File: src/rtl/bool_pkg.sv
`default_nettype none
// +----------------------------------------------------------------------------+
// | Package : bool_pkg                                                         |
// | Purpose : Shared types and constants for the truth-table sweep controller. |
// |           Holds the sweep FSM state encoding, default input count, default |
// |           truth-table width and settle counter width.                      |
// | Ports   : none (package)                                                   |
// | Rev     : 1.0  initial release                                             |
// +----------------------------------------------------------------------------+
package bool_pkg;

  typedef enum logic [1:0] {
    IDLE   = 2'd0,
    APPLY  = 2'd1,
    SAMPLE = 2'd2,
    FINISH = 2'd3
  } state_e;

  localparam int DEF_N_VARS = 3;
  localparam int TT_W       = 1 << DEF_N_VARS;
  localparam int CNT_W      = 4;

endpackage
`default_nettype wire

File: src/rtl/bool_tt_compare.sv
`default_nettype none
// +----------------------------------------------------------------------------+
// | Module  : bool_tt_compare                                                  |
// | Purpose : Purely combinational comparison of a captured truth table       |
// |           against the expected table.                                      |
// | Ports   : tt, expected        - captured and expected tables (2^N_VARS b)  |
// |           match               - tables identical                           |
// |           err_count           - number of differing bits                   |
// |           first_err           - lowest differing index                     |
// |           first_err_valid     - at least one bit differs                   |
// | Rev     : 1.0  initial release                                             |
// +----------------------------------------------------------------------------+
module bool_tt_compare
  import bool_pkg::*;
#(
  parameter int N_VARS = DEF_N_VARS
) (
  input  logic [(1<<N_VARS)-1:0] tt,
  input  logic [(1<<N_VARS)-1:0] expected,
  output logic                   match,
  output logic [N_VARS:0]        err_count,
  output logic [N_VARS-1:0]      first_err,
  output logic                   first_err_valid
);

  localparam int TT_BITS = 1 << N_VARS;

  logic [TT_BITS-1:0] w_diff;

  assign w_diff = tt ^ expected;

  // Scanning from the top down lets the last hit win, which is the lowest
  // failing index.
  always_comb begin
    match           = (w_diff == '0);
    err_count       = '0;
    first_err       = '0;
    first_err_valid = 1'b0;
    for (int i = TT_BITS - 1; i >= 0; i--) begin
      err_count = err_count + {{N_VARS{1'b0}}, w_diff[i]};
      if (w_diff[i]) begin
        first_err       = N_VARS'(i);
        first_err_valid = 1'b1;
      end
    end
  end

endmodule
`default_nettype wire

File: src/rtl/bool_tt_sweeper.sv
`default_nettype none
// +----------------------------------------------------------------------------+
// | Module  : bool_tt_sweeper                                                  |
// | Purpose : Steps a single-output Boolean function through all input        |
// |           combinations, captures its truth table and compares it with an  |
// |           expected minterm mask.                                          |
// | Ports   : clk, rst_n          - clock, async active-low reset              |
// |           start, abort        - begin / cancel a sweep                     |
// |           expected            - expected table, latched on start           |
// |           abc, f              - function inputs / function output          |
// |           busy, done          - sweep running / one-cycle completion pulse |
// |           tt                  - captured truth table                       |
// |           match, err_count,   - comparison results, registered at the end  |
// |           first_err(_valid)     of a sweep and held until the next start   |
// | Rev     : 1.0  initial release                                             |
// +----------------------------------------------------------------------------+
module bool_tt_sweeper
  import bool_pkg::*;
#(
  parameter int N_VARS = DEF_N_VARS,
  parameter int SETTLE = 1
) (
  input  logic                   clk,
  input  logic                   rst_n,
  input  logic                   start,
  input  logic                   abort,
  input  logic [(1<<N_VARS)-1:0] expected,
  output logic [N_VARS-1:0]      abc,
  input  logic                   f,
  output logic                   busy,
  output logic                   done,
  output logic [(1<<N_VARS)-1:0] tt,
  output logic                   match,
  output logic [N_VARS:0]        err_count,
  output logic [N_VARS-1:0]      first_err,
  output logic                   first_err_valid
);

  localparam int TT_BITS = 1 << N_VARS;

  state_e               state_q, state_d;
  logic [N_VARS-1:0]    idx_q, idx_d;
  logic [CNT_W-1:0]     cnt_q, cnt_d;
  logic [TT_BITS-1:0]   tt_q, tt_d;
  logic [TT_BITS-1:0]   exp_q, exp_d;
  logic                 busy_q, busy_d;
  logic                 done_q, done_d;
  logic                 match_q, match_d;
  logic [N_VARS:0]      err_count_q, err_count_d;
  logic [N_VARS-1:0]    first_err_q, first_err_d;
  logic                 first_err_valid_q, first_err_valid_d;

  // Table as it will look after the current vector is captured. Comparing on
  // this lets the results be registered on the same edge that enters FINISH.
  logic [TT_BITS-1:0]   w_tt_smp;
  logic                 w_cmp_match;
  logic [N_VARS:0]      w_cmp_err_count;
  logic [N_VARS-1:0]    w_cmp_first_err;
  logic                 w_cmp_first_err_valid;

  always_comb begin
    w_tt_smp        = tt_q;
    w_tt_smp[idx_q] = f;
  end

  bool_tt_compare #(
    .N_VARS(N_VARS)
  ) u_compare (
    .tt              (w_tt_smp),
    .expected        (exp_q),
    .match           (w_cmp_match),
    .err_count       (w_cmp_err_count),
    .first_err       (w_cmp_first_err),
    .first_err_valid (w_cmp_first_err_valid)
  );

  always_comb begin
    state_d           = state_q;
    idx_d             = idx_q;
    cnt_d             = cnt_q;
    tt_d              = tt_q;
    exp_d             = exp_q;
    match_d           = match_q;
    err_count_d       = err_count_q;
    first_err_d       = first_err_q;
    first_err_valid_d = first_err_valid_q;

    case (state_q)
      IDLE: begin
        if (start) begin
          idx_d             = '0;
          cnt_d             = '0;
          tt_d              = '0;
          exp_d             = expected;
          match_d           = 1'b0;
          err_count_d       = '0;
          first_err_d       = '0;
          first_err_valid_d = 1'b0;
          state_d           = (SETTLE == 0) ? SAMPLE : APPLY;
        end
      end
      APPLY: begin
        cnt_d = cnt_q + CNT_W'(1);
        if (cnt_q == CNT_W'(SETTLE - 1)) begin
          state_d = SAMPLE;
        end
      end
      SAMPLE: begin
        tt_d  = w_tt_smp;
        cnt_d = '0;
        idx_d = idx_q + N_VARS'(1);
        if (&idx_q) begin
          state_d           = FINISH;
          match_d           = w_cmp_match;
          err_count_d       = w_cmp_err_count;
          first_err_d       = w_cmp_first_err;
          first_err_valid_d = w_cmp_first_err_valid;
        end else begin
          state_d = (SETTLE == 0) ? SAMPLE : APPLY;
        end
      end
      FINISH: begin
        state_d = IDLE;
      end
      default: begin
        state_d = IDLE;
      end
    endcase

    // Abort overrides everything while a sweep runs, including the final
    // sample, so an aborted sweep never reaches FINISH.
    if (abort && (state_q == APPLY || state_q == SAMPLE)) begin
      state_d           = IDLE;
      idx_d             = '0;
      cnt_d             = '0;
      tt_d              = '0;
      match_d           = 1'b0;
      err_count_d       = '0;
      first_err_d       = '0;
      first_err_valid_d = 1'b0;
    end

    busy_d = (state_d == APPLY) || (state_d == SAMPLE);
    done_d = (state_d == FINISH);
  end

  always_ff @(posedge clk or negedge rst_n) begin
    if (!rst_n) begin
      state_q           <= IDLE;
      idx_q             <= '0;
      cnt_q             <= '0;
      tt_q              <= '0;
      exp_q             <= '0;
      busy_q            <= 1'b0;
      done_q            <= 1'b0;
      match_q           <= 1'b0;
      err_count_q       <= '0;
      first_err_q       <= '0;
      first_err_valid_q <= 1'b0;
    end else begin
      state_q           <= state_d;
      idx_q             <= idx_d;
      cnt_q             <= cnt_d;
      tt_q              <= tt_d;
      exp_q             <= exp_d;
      busy_q            <= busy_d;
      done_q            <= done_d;
      match_q           <= match_d;
      err_count_q       <= err_count_d;
      first_err_q       <= first_err_d;
      first_err_valid_q <= first_err_valid_d;
    end
  end

  assign abc             = idx_q;
  assign busy            = busy_q;
  assign done            = done_q;
  assign tt              = tt_q;
  assign match           = match_q;
  assign err_count       = err_count_q;
  assign first_err       = first_err_q;
  assign first_err_valid = first_err_valid_q;

endmodule
`default_nettype wire

File: config.mk
export PLATFORM = asap7
export DESIGN_NAME = bool_tt_sweeper
export DESIGN_NICKNAME = d
export VERILOG_FILES = /design/src/rtl/bool_pkg.sv /design/src/rtl/bool_tt_compare.sv /design/src/rtl/bool_tt_sweeper.sv
export SDC_FILE = /design/constraint.sdc
export NUM_CORES = 1
export LEC_CHECK = 0
export ABC_AREA = 1
export BUFFER_PORTS_ARGS = -buffer_cell BUFx2_ASAP7_75t_R
export CORE_MARGIN = 2
export CORE_UTILIZATION = 45
export CORNER = WC
export DETAILED_ROUTE_END_ITERATION = 12
export PLACE_DENSITY_LB_ADDON = 0.25
export SLEW_MARGIN = 20
export SYNTH_ARGS = -nofsm -noshare
export SYNTH_HDL_FRONTEND = slang
export SYNTH_SLANG_ARGS = --single-unit
File: constraint.sdc
# times in ps, capacitances in fF
create_clock -name clk -period 1154 [get_ports clk]
set_input_delay 288.5 -clock clk [delete_from_list [all_inputs] [get_ports clk]]
set_output_delay 288.5 -clock clk [all_outputs]
set_load 10 [all_outputs]
=== Word-level counts from Yosys, hierarchy flattened ===
Index checks and enable logic that the tools add are counted.

* Input port bits: 13
* Bits in registers: 36
* Word-level logic and storage cells: 91
* Output and inout bits: 22

* Reduce and logical (&&, ||, !) cells: 14
* Magnitude comparators: 2
* Muxes and demuxes: 46
* Bitwise operators: 1
* Eq/ne operators: 8
* Add/subtract/negate cells: 9

{| class="wikitable"
|+ Operators with widths
! operator !! count
|-
| 3-bit 2-to-1 mux || 12
|-
| 4-bit by 1-bit adder with 4-bit output || 6
|-
| 4-bit 2-to-1 mux || 4
|-
| 8-bit 2-to-1 mux || 2
|-
| 8-bit one-hot mux with 2 select lines || 1
|-
| 1-bit 2-to-1 mux || 14
|-
| 3-bit one-hot mux with 2 select lines || 2
|-
| 4-bit one-hot mux with 3 select lines || 1
|-
| 8-bit bitwise mux || 1
|-
| 2-bit equality test, second input constant || 4
|-
| 8-bit zero test || 1
|-
| 2-bit 2-to-1 mux || 4
|-
| 2-bit one-hot mux with 4 select lines || 1
|-
| 4-bit one-hot mux with 2 select lines || 1
|-
| 8-bit bitwise XOR || 1
|-
| 2-bit AND reduction || 3
|-
| 3-bit AND reduction || 2
|-
| 4-bit by 1-bit adder with 4-bit output, second input constant || 1
|-
| 2-bit by 1-bit equality test with 1-bit output, second input constant || 2
|-
| 4-bit zero test || 1
|-
| 3-bit by 4-bit < comparator with 1-bit output, second input constant || 1
|-
| 1-bit one-hot mux with 2 select lines || 2
|-
| 4-bit nonzero test || 1
|-
| 3-bit by 1-bit adder with 3-bit output, second input constant || 1
|-
| other kinds (9) || 11
|}

=== Longest topological paths before layout ===
Gate-level depths: netlist of run 1.

* Depth after elaboration: 17
* Gate-level depth with buffers: 18
* Gate-level depth less buffers: 17

=== Modules after synthesis ===
From an unflattened synthesis of run 1, not the netlist that was laid out.

* Cells, all modules: 271
* Area total of the unflattened synthesis: 35.969 µm²

{| class="wikitable"
|+ Modules (own cells, without submodules)
! module !! area each (µm²) !! sequential area each (µm²) !! cells an instance !! times used
|-
| bool_tt_sweeper || 30.895 || 13.647 || 224 || 1
|-
| bool_tt_compare || 5.074 || 0.000 || 47 || 1
|}

=== Least setup slack after synthesis of run 1 ===
OpenSTA, ideal clock, no wires.

* Kind: input-to-reg
* Start: input f
* End: register err_count_q[3] (netlist: err_count[3])
* Arrival time: 1001.4 ps
* Data required time: 1116.4 ps
* Slack: 115.0 ps
* Library setup time: 37.6 ps
* Buffers on the path: 1
* Stages on the path: 17
* Path through: BUFx4f INVx1 NAND3x1 AOI21x1 NOR2x1 NOR2x1 INVx1 NAND2x1 FAx1 FAx1 INVx1 AOI21x1 OAI21x1 OAI21x1 INVx2 NAND2x1 OAI21x1

* Longest elaborated chain between the ends: 12

{| class="wikitable"
|+ RTL lines
! item !! line !! RTL
|-
| start, declared || bool_tt_sweeper.sv:29 || <nowiki>input logic f,</nowiki>
|-
| 8-bit bitwise mux * || bool_tt_sweeper.sv:63 || <nowiki>w_tt_smp[idx_q] = f;</nowiki>
|-
| 8-bit bitwise XOR * || bool_tt_compare.sv:30 || <nowiki>assign w_diff = tt ^ expected;</nowiki>
|-
| 1-bit by 1-bit adder with 2-bit output || bool_tt_compare.sv:40 || <nowiki>err_count = err_count + {{N_VARS{1'b0}}, w_diff[i]};</nowiki>
|-
| 4-bit by 1-bit adder with 4-bit output (5 in series) || bool_tt_compare.sv:40 ||
|-
| 4-bit by 1-bit adder with 4-bit output * || bool_tt_compare.sv:40 ||
|-
| 4-bit 2-to-1 mux * || bool_tt_sweeper.sv:112 || <nowiki>if (&idx_q) begin</nowiki>
|-
| 4-bit one-hot mux with 2 select lines * || bool_tt_sweeper.sv:88 || <nowiki>case (state_q)</nowiki>
|-
| 4-bit 2-to-1 mux * || bool_tt_sweeper.sv:132 || <nowiki>if (abort && (state_q == APPLY || state_q == SAMPLE)) begin</nowiki>
|-
| end signal, assigned || bool_tt_sweeper.sv:169 || <nowiki>err_count_q <= err_count_d;</nowiki>
|-
| end, declared || bool_tt_sweeper.sv:49 || <nowiki>logic [N_VARS:0] err_count_q, err_count_d;</nowiki>
|}

Mark *: on every way between the ends. The rest lies on a longest branch, timed or not. The select of a mux whose other input is x is not followed.
A chain may end at the register's enable or synchronous reset.

=== Worst setup path after layout of run 1 ===
Same ends and word-level chain as after synthesis.

==> impl_metrics.csv, run 1 <==
group,metric,value,unit
floorplanning,coreArea,77.0,um^2
clocking,holdBufCountCts,0,
route,drt_pass1_iterations,2,
worst_setup_path,cpMaxStageDelayCell,"FAx1",
route,wl_per_cell,1.59,um
sta,tns,0,ps
clocking,post_cts_resized,0,
sta,fin_worst_skew,7.10,ps
placement,placed_cells,396,
final_layout,fill_cells,446,
clocking,htreeDepth,2,
route,m3_length,315,um
floorplanning,die_area,168,um^2
route,routed_wirelength,643,um
hold_path,worst_hold_path_type,"register to register",
clocking,path_clk_slew,49,ps
worst_setup_path,critPathLaunchType,"input port",
sta,drv_slew,0,
route,wl_m2,256,um
floorplanning,ioPinCount,35,
global_route,track_usage,0.0489,
worst_setup_path,crit_fanout,5,
placement,place_congestion,0.560,
clocking,cts_max_path_buffers,2,
worst_setup_path,cp_cell_sequence,"BUFx2, BUFx2, NAND3x1, AOI21x1, NOR2x1, NOR2x1, INVx1, NAND2x1, FAx1, FAx1, INVx1, AOI21x1, OAI21x1, OAI21x1, INVx2, NAND2x1, OAI21x1",
hold_path,hold_path_depth,1,
final_layout,fin_util,0.543,
floorplanning,die_height,13.0,um
worst_setup_path,arrival,1058,ps
route,vias,2366,
clocking,postCtsSetupBuffers,0,
hold_path,hold_end,"err_count[0]",
route,wl_m4,52,um
clocking,clock_tree.root_cell,"BUFx2",
final_layout,antenna_cells,0,
synth,synth.distinct_cells,29,
sta,rsz0062_at_grt,"false",
route,drtAntennaViolNets,0,
route,via_per_inst,5.86,
final_layout,final_common_cell,"BUFx2",
global_route,grt_max_degree,37,
route,top_layer,"M5",
hold_path,hold_start,"err_count[0]",
floorplanning,start_util,0.470,
worst_setup_path,cp.required,1202,ps
synth,ys_seq_area_frac,0.378,
clocking,cts_tree,"built",
route,drcViolationCount,0,
worst_setup_path,crit_path_max_incr_delay,148,ps
final_layout,area_growth,15.6,%
clocking,clkLatencyLatePin,78,ps
route,drt_iter0_markers,16,
synth,synthesis.area,36.1,um^2
worst_setup_path,reg2regPathDepth,16,
sta,finalSetupViolations,0,
final_layout,drive_gt1_frac,0.253,
final_layout,instances_no_fill,404,
synth,synth.avg_cell_area,0.134,um^2
worst_setup_path,reg2reg_slack,191,ps
worst_setup_path,crit_top_cell,"OAI21x1",
synth,synth_seq_cells,36,
worst_setup_path,rr_startpoint,"abc[2]",
sta,fin_hold_ws,81.4,ps
synth,synth.top_cell.area_share,0.378,
power,irDropWorstVdd,0.00118,V
power,powerDensity,3910,nW/um^2
synth,synthCells,270,
sta,finalHoldViolations,0,
placement,post-dp-hpwl,533,um
global_route,grt_pass1_vias,2288,
run,max_cap_violations,0,
sta,fmax,0.990,GHz
sta,post-route-period-util,0.876,
clocking,numCtsBuffers,5,
final_layout,fin_nets,354,
floorplanning,die_x,13.0,um
sta,maxSlewHeadroom,0.329,
sta,layout_min_cycle_time,1011,ps
worst_setup_path,endpoint_kind,"register",
synth,ys_warn_count,1,
sta,tightest_slew,215,ps
final_layout,final_cell_mix,"42 x BUFx2, 39 x INVx1, 36 x DFFASRHQNx1, 36 x TIEHIx1, 34 x NAND2x1",
worst_setup_path,path_class,"input port to register",
global_route,gr-total-overflow,0,
status,outcome,"finished clean",
synth,yosys.area.top_type,"DFFASRHQNx1",
global_route,grt_pass1_wl,1.07,mm
synth,synth.area.top_cells,"DFFASRHQNx1 38%, NAND2x1 8.2%, NOR2x1 6.1%",
floorplanning,rows,32,
placement,port_buffers,34,
clocking,clock-sinks,36,
power,power_leakage,417,nW
worst_setup_path,reg2reg_to,"err_count[3]",
logic make-up after synthesis:
| group | after synthesis | synth area share |
|---|---|---|
| AOI/OAI and AO/OA | 73 | 0.225 |
| xor gates and xnor gates | 6 | 0.0266 |
| adders and majority gates | 2 | 0.0113 |
| buffers and inverters | 56 | 0.0920 |
| DFF | 36 | 0.378 |
| other | 1 | 0.00121 |
| and+or+nand+nor | 96 | 0.266 |
worst max-delay path, delay by kind of cell:
kind | cells | cell delay, ps
fa+ha+maj | 2 | 267
buf+inv | 5 | 190
simple gates | 5 | 164
compound gates | 5 | 146
worst max path at each step:
stage               slack [ps]            to  depth (start not counted)  startpoint
floorplan                  115  err_count[3]                         17           f
global placement            75  err_count[3]                         17           f
detailed placement          52  err_count[3]                         17           f
CTS                        139  err_count[3]                         17           f
global route               101  err_count[3]                         17           f
finish                     143  err_count[3]                         17           f
flip-flops by register name, indices dropped and copies added (netlist names):
signal,flops
abc,3
exp_q,8
tt,8
cnt_q,4
state_q,2
busy,1
done,1
first_err,3
first_err_valid,1
match,1
err_count,4
metal layers:
layer / track usage / vias up
M7: 0 / -
M2: 0.105 / 1301
M5: 0.0129 / 0
M1: - / 963
M3: 0.0984 / 84
M4: 0.0221 / 18
M6: 0 / 0
through the flow:
stage	instance area, um^2	power, mW	worst slack [ps]
floorplan	37.7	0.136	115
global placement	41.1	0.147	75.1
detailed placement	41.1	0.148	51.6
CTS	41.8	0.164	139
global route	41.8	0.171	101
finish	41.8	0.163	143
layout make-up:
type	instances	area, um^2	area share
Clock buffer	8	0.685	0.0164
Inverter	47	2.25	0.0537
Multi-Input combinational cell	177	19.1	0.458
Sequential cell	36	13.6	0.327
Tap cell	64	1.87	0.0447
Tie cell	36	1.57	0.0377
Timing Repair Buffer	36	2.64	0.0632
where the power goes:
group | internal (mW) | total [mW] | switching [mW]
clock | 0.00703 | 0.0162 | 0.00913
combinational | 0.0389 | 0.112 | 0.0725
sequential | 0.0286 | 0.0354 | 0.00667
total | 0.0745 | 0.163 | 0.0883
synth_stat cells:
library cell	n
AND2x2	7
AND3x1	6
AO21x1	13
AO22x1	2
AO32x1	4
AOI21x1	17
BUFx12f	2
BUFx2	6
BUFx4f	1
DFFASRHQNx1	36
FAx1	2
INVx1	39
INVx2	5
INVx3	1
INVx4	2
NAND2x1	34
NAND2x2	4
NAND3x1	9
NOR2x1	25
NOR2x2	3
NOR3x1	2
OA21x2	14
OAI21x1	17
OAI22x1	6
OR3x1	5
OR4x1	1
TIEHIx1	1
XNOR2x2	3
XOR2x2	3
No activity file was read; power rests on OpenSTA's default activity.
==> inputs of run 2 (changes only) <==
- BUFFER_PORTS_ARGS: -buffer_cell BUFx2_ASAP7_75t_R -> default
- CORE_UTILIZATION: 45 -> 55
- DONT_BUFFER_PORTS: default -> 1
==> impl_metrics.csv, run 2 (synthesized netlist as in run 1, its figures left out) <==
group,metric,value,unit
status,outcome,"finished clean",
floorplanning,coreArea,63.0,um^2
worst_setup_path,reg2reg_to,"err_count[3]",
power,power_leakage,356,nW
sta,layout_min_cycle_time,1008,ps
global_route,grt_max_degree,37,
final_layout,antenna_cells,0,
worst_setup_path,crit_path_max_incr_delay,175,ps
route,drtAntennaViolNets,0,
clocking,clock_tree.root_cell,"BUFx2",
worst_setup_path,endpoint_kind,"register",
hold_path,hold_path_depth,1,
clocking,clock-sinks,36,
route,vias,2268,
sta,tightest_slew,217,ps
sta,finalSetupViolations,0,
global_route,grt_pass1_vias,2018,
worst_setup_path,reg2reg_slack,146,ps
route,wl_m4,53,um
route,via_per_inst,6.28,
worst_setup_path,rr_startpoint,"abc[2]",
placement,post-dp-hpwl,508,um
worst_setup_path,cp.required,1204,ps
route,wl_m2,231,um
clocking,path_clk_slew,51,ps
floorplanning,start_util,0.574,
floorplanning,die_x,12.1,um
global_route,track_usage,0.0514,
floorplanning,die_height,12.1,um
route,drt_iter0_markers,52,
final_layout,fill_cells,377,
clocking,post_cts_resized,0,
clocking,holdBufCountCts,0,
sta,tns,0,ps
clocking,cts_tree,"built",
sta,fin_worst_skew,9.48,ps
clocking,numCtsBuffers,5,
power,powerDensity,4110,nW/um^2
worst_setup_path,critPathLaunchType,"register",
worst_setup_path,cpMaxStageDelayCell,"DFFASRHQNx1",
floorplanning,rows,29,
floorplanning,ioPinCount,35,
hold_path,hold_start,"err_count[0]",
worst_setup_path,reg2regPathDepth,16,
worst_setup_path,arrival,1058,ps
worst_setup_path,path_class,"register to register",
placement,placed_cells,354,
hold_path,worst_hold_path_type,"register to register",
clocking,postCtsSetupBuffers,0,
final_layout,fin_nets,318,
final_layout,area_growth,7.74,%
route,drcViolationCount,0,
clocking,cts_max_path_buffers,2,
route,m3_length,302,um
worst_setup_path,cp_cell_sequence,"INVx4, NAND3x1, AOI21x1, NOR2x1, NOR2x1, INVx1, NAND2x1, FAx1, FAx1, INVx1, AOI21x1, OAI21x1, OAI21x1, INVx2, NAND2x1, OAI21x1",
final_layout,instances_no_fill,361,
sta,rsz0062_at_grt,"false",
global_route,gr-total-overflow,0,
placement,port_buffers,0,
power,irDropWorstVdd,0.00129,V
run,max_cap_violations,0,
sta,drv_slew,0,
clocking,clkLatencyLatePin,79,ps
global_route,grt_pass1_wl,986,um
final_layout,final_common_cell,"INVx1",
sta,post-route-period-util,0.874,
sta,maxSlewHeadroom,0.322,
floorplanning,die_area,147,um^2
placement,place_congestion,0.531,
sta,fmax,0.992,GHz
worst_setup_path,crit_fanout,11,
final_layout,final_cell_mix,"39 x INVx1, 36 x DFFASRHQNx1, 36 x TIEHIx1",
route,wl_per_cell,1.70,um
final_layout,drive_gt1_frac,0.162,
hold_path,hold_end,"err_count[0]",
sta,finalHoldViolations,0,
clocking,htreeDepth,2,
route,routed_wirelength,615,um
route,drt_pass1_iterations,3,
worst_setup_path,crit_top_cell,"OAI21x1",
==> run 2: cell type report <==
class	instances	area, um^2	share of cell area
Sequential cell	36	13.6	0.350
Tie cell	36	1.57	0.0404
Multi-Input combinational cell	177	19.1	0.491
Inverter	47	2.25	0.0577
Clock inverter	1	0.0875	0.00225
Clock buffer	6	0.569	0.0146
Tap cell	58	1.69	0.0434
==> run 2: worst max-delay path by stage <==
stage                         to   start  slack (ps)  depth (start not counted)
floorplan           err_count[3]       f         115                         17
global placement    err_count[3]       f         118                         16
detailed placement  err_count[3]       f         101                         16
CTS                 err_count[3]  abc[2]         142                         16
global route        err_count[3]  abc[2]          96                         16
finish              err_count[3]  abc[2]         146                         16
==> run 2: worst max-delay path: cells and delay by family (launching register included) <==
family	cells	cell delay, ps
and+or+nand+nor	5	198
DFF	1	175
AOI/OAI and AO/OA	5	152
adders and majority gates	2	264
buffers and inverters	4	187
==> run 2: per-layer routing <==
| metal | share of wire | GRT usage |
|---|---|---|
| M2 | 0.38 | 0.107 |
| M3 | 0.49 | 0.103 |
| M4 | 0.086 | 0.0233 |
| M5 | 0.046 | 0.0179 |
| M6 | 0 | 0 |
| M7 | 0 | 0 |
==> run 2: where the power goes <==
part	internal, mW	switching (mW)	total, mW
Combinational	0.0372	0.0709	0.108
Sequential	0.0286	0.00665	0.0353
Clock	0.00667	0.00948	0.0162
Total	0.0725	0.0870	0.160
==> run 2: stage by stage <==
| stage | total power, mW | hold WS [ps] | area (um^2) | worst slack [ps] | util |
|---|---|---|---|---|---|
| global route | 0.167 | 83.8 | 38.9 | 96.4 | 0.618 |
| floorplan | 0.136 | 79.6 | 37.7 | 115 | - |
| finish | 0.160 | 81.2 | 38.9 | 146 | 0.618 |
| CTS | 0.160 | 82.5 | 38.9 | 142 | 0.618 |
| detailed placement | 0.145 | 83.7 | 38.3 | 101 | 0.608 |
| global placement | 0.143 | 83.2 | 38.3 | 118 | 0.608 |
==> inputs of run 3 (changes only) <==
- CORE_UTILIZATION: 55 -> 63
==> impl_metrics.csv, run 3 (synthesized netlist as in run 1, its figures left out) <==
group,metric,value,unit
status,outcome,"finished clean",
clocking,clock-sinks,36,
floorplanning,die_x,11.6,um
hold_path,worst_hold_path_type,"register to register",
placement,placed_cells,350,
clocking,path_clk_slew,54,ps
clocking,cts_tree,"built",
worst_setup_path,crit_fanout,11,
power,power_leakage,357,nW
worst_setup_path,path_class,"register to register",
placement,place_congestion,0.565,
power,p_comb_frac,0.674,
clocking,holdBufCountCts,0,
worst_setup_path,cp_cell_sequence,"INVx4, NAND3x1, AOI21x1, NOR2x1, NOR2x1, INVx1, NAND2x1, FAx1, FAx1, INVx1, AOI21x1, OAI21x1, OAI21x1, INVx2, NAND2x1, OAI21x1",
floorplanning,die_height,11.6,um
run,max_cap_violations,0,
worst_setup_path,critPathLaunchType,"register",
placement,port_buffers,0,
route,vias,2300,
route,drcViolationCount,0,
global_route,grt_pass1_wl,988,um
floorplanning,rows,27,
worst_setup_path,cpMaxStageDelayCell,"DFFASRHQNx1",
clocking,numCtsBuffers,5,
route,drtAntennaViolNets,0,
sta,drv_slew,0,
worst_setup_path,arrival,1074,ps
power,p_clk_frac,0.107,
final_layout,fin_util,0.711,
sta,fmax,0.977,GHz
worst_setup_path,crit_top_cell,"OAI21x1",
sta,post-route-period-util,0.887,
global_route,grt_max_degree,37,
sta,fin_worst_skew,9.03,ps
sta,rsz0062_at_grt,"false",
power,power_frac_seq,0.220,
worst_setup_path,crit_path_max_incr_delay,178,ps
power,swShare,0.546,
route,drt_pass1_iterations,3,
route,drt_iter0_markers,52,
sta,layout_min_cycle_time,1024,ps
clocking,postCtsSetupBuffers,0,
global_route,gr-total-overflow,0,
floorplanning,coreArea,54.7,um^2
worst_setup_path,cp.required,1204,ps
power,irDropWorstVdd,0.00103,V
final_layout,antenna_cells,0,
final_layout,fin_nets,318,
sta,tns,0,ps
clocking,htreeDepth,2,
floorplanning,ioPinCount,35,
floorplanning,start_util,0.661,
final_layout,final_common_cell,"INVx1",
clocking,post_cts_resized,0,
final_layout,drive_gt1_frac,0.164,
clocking,clkLatencyLatePin,80,ps
global_route,track_usage,0.0553,
sta,tightest_slew,214,ps
clocking,clock_tree.root_cell,"BUFx2",
route,routed_wirelength,610,um
final_layout,final_cell_mix,"39 x INVx1, 36 x DFFASRHQNx1, 36 x TIEHIx1",
sta,finalHoldViolations,0,
sta,finalSetupViolations,0,
worst_setup_path,endpoint_kind,"register",
power,p_int,72.8,uW
final_layout,instances_no_fill,358,
worst_setup_path,critPathBufInv,4,
route,wl_per_cell,1.70,um
final_layout,area_growth,7.62,%
placement,post-dp-hpwl,505,um
global_route,grt_pass1_vias,2117,
worst_setup_path,crit_family,"adder cells",
clocking,cts_max_path_buffers,2,
route,via_per_inst,6.42,
floorplanning,die_area,134,um^2
power,power_switching,88.2,uW
sta,fin_hold_ws,81.6,ps
sta,maxSlewHeadroom,0.331,
power,powerDensity,4150,nW/um^2
-- run 3: path summary, 6_finish.rpt --
| check | cells past startpoint | slack, ps | endpoint | start |
|---|---|---|---|---|
| max | 16 | 130 | err_count[3] | abc[2] |
| max reg2reg | 16 | 130 | err_count[3] | abc[2] |
| min in group asynchronous | 0 | 167 | abc[0] | rst_n |
| max in group asynchronous | 0 | 966 | first_err_valid | rst_n |
| min reg2reg | 1 | 82 | err_count[0] | err_count[0] |
| min | 1 | 82 | err_count[0] | err_count[0] |
-- run 3: routing by layer --
layer	vias up	track usage	wire length, um	share of wire
M3	124	0.115	301	0.49
M6	0	0	0	0
M4	21	0.0272	70	0.11
M2	1264	0.113	218	0.36
M1	891	-	-	-
M5	0	0.0133	19	0.031
M7	-	0	0	0
-- run 3: metrics by stage --
step	setup slack (ps)	power (mW)	cell area (um^2)
global placement	116	0.143	38.2
floorplan	115	0.136	37.7
detailed placement	92.2	0.145	38.2
global route	87.0	0.168	38.9
CTS	128	0.161	38.9
finish	130	0.161	38.9
-- run 3: power by group through the flow --
stage	logic (mW)	registers [mW]	clock network, mW
after floorplan	0.101	0.0351	0
after global placement	0.107	0.0359	0
after detailed placement	0.109	0.0361	0
after CTS	0.109	0.0354	0.0171
after global routing	0.114	0.0359	0.0181
final	0.109	0.0354	0.0172
-- run 3: worst register-to-register path, stage by stage (launching register included) --
cell and delay, ps:
DFFASRHQNx1 178, INVx4 85, NAND3x1 67, AOI21x1 29, NOR2x1 50, NOR2x1 46
INVx1 33, NAND2x1 24, FAx1 120, FAx1 149, INVx1 56, AOI21x1 35
OAI21x1 37, OAI21x1 38, INVx2 18, NAND2x1 15, OAI21x1 17
-- run 3: final cells by class --
| type | count | area, um^2 |
|---|---|---|
| clock buffer | 6 | 0.569 |
| clock inverter | 2 | 0.160 |
| fill | 298 | 15.8 |
| inverter | 47 | 2.25 |
| multi-input combinational | 177 | 19.1 |
| sequential | 36 | 13.6 |
| tap | 54 | 1.57 |
| tie | 36 | 1.57 |
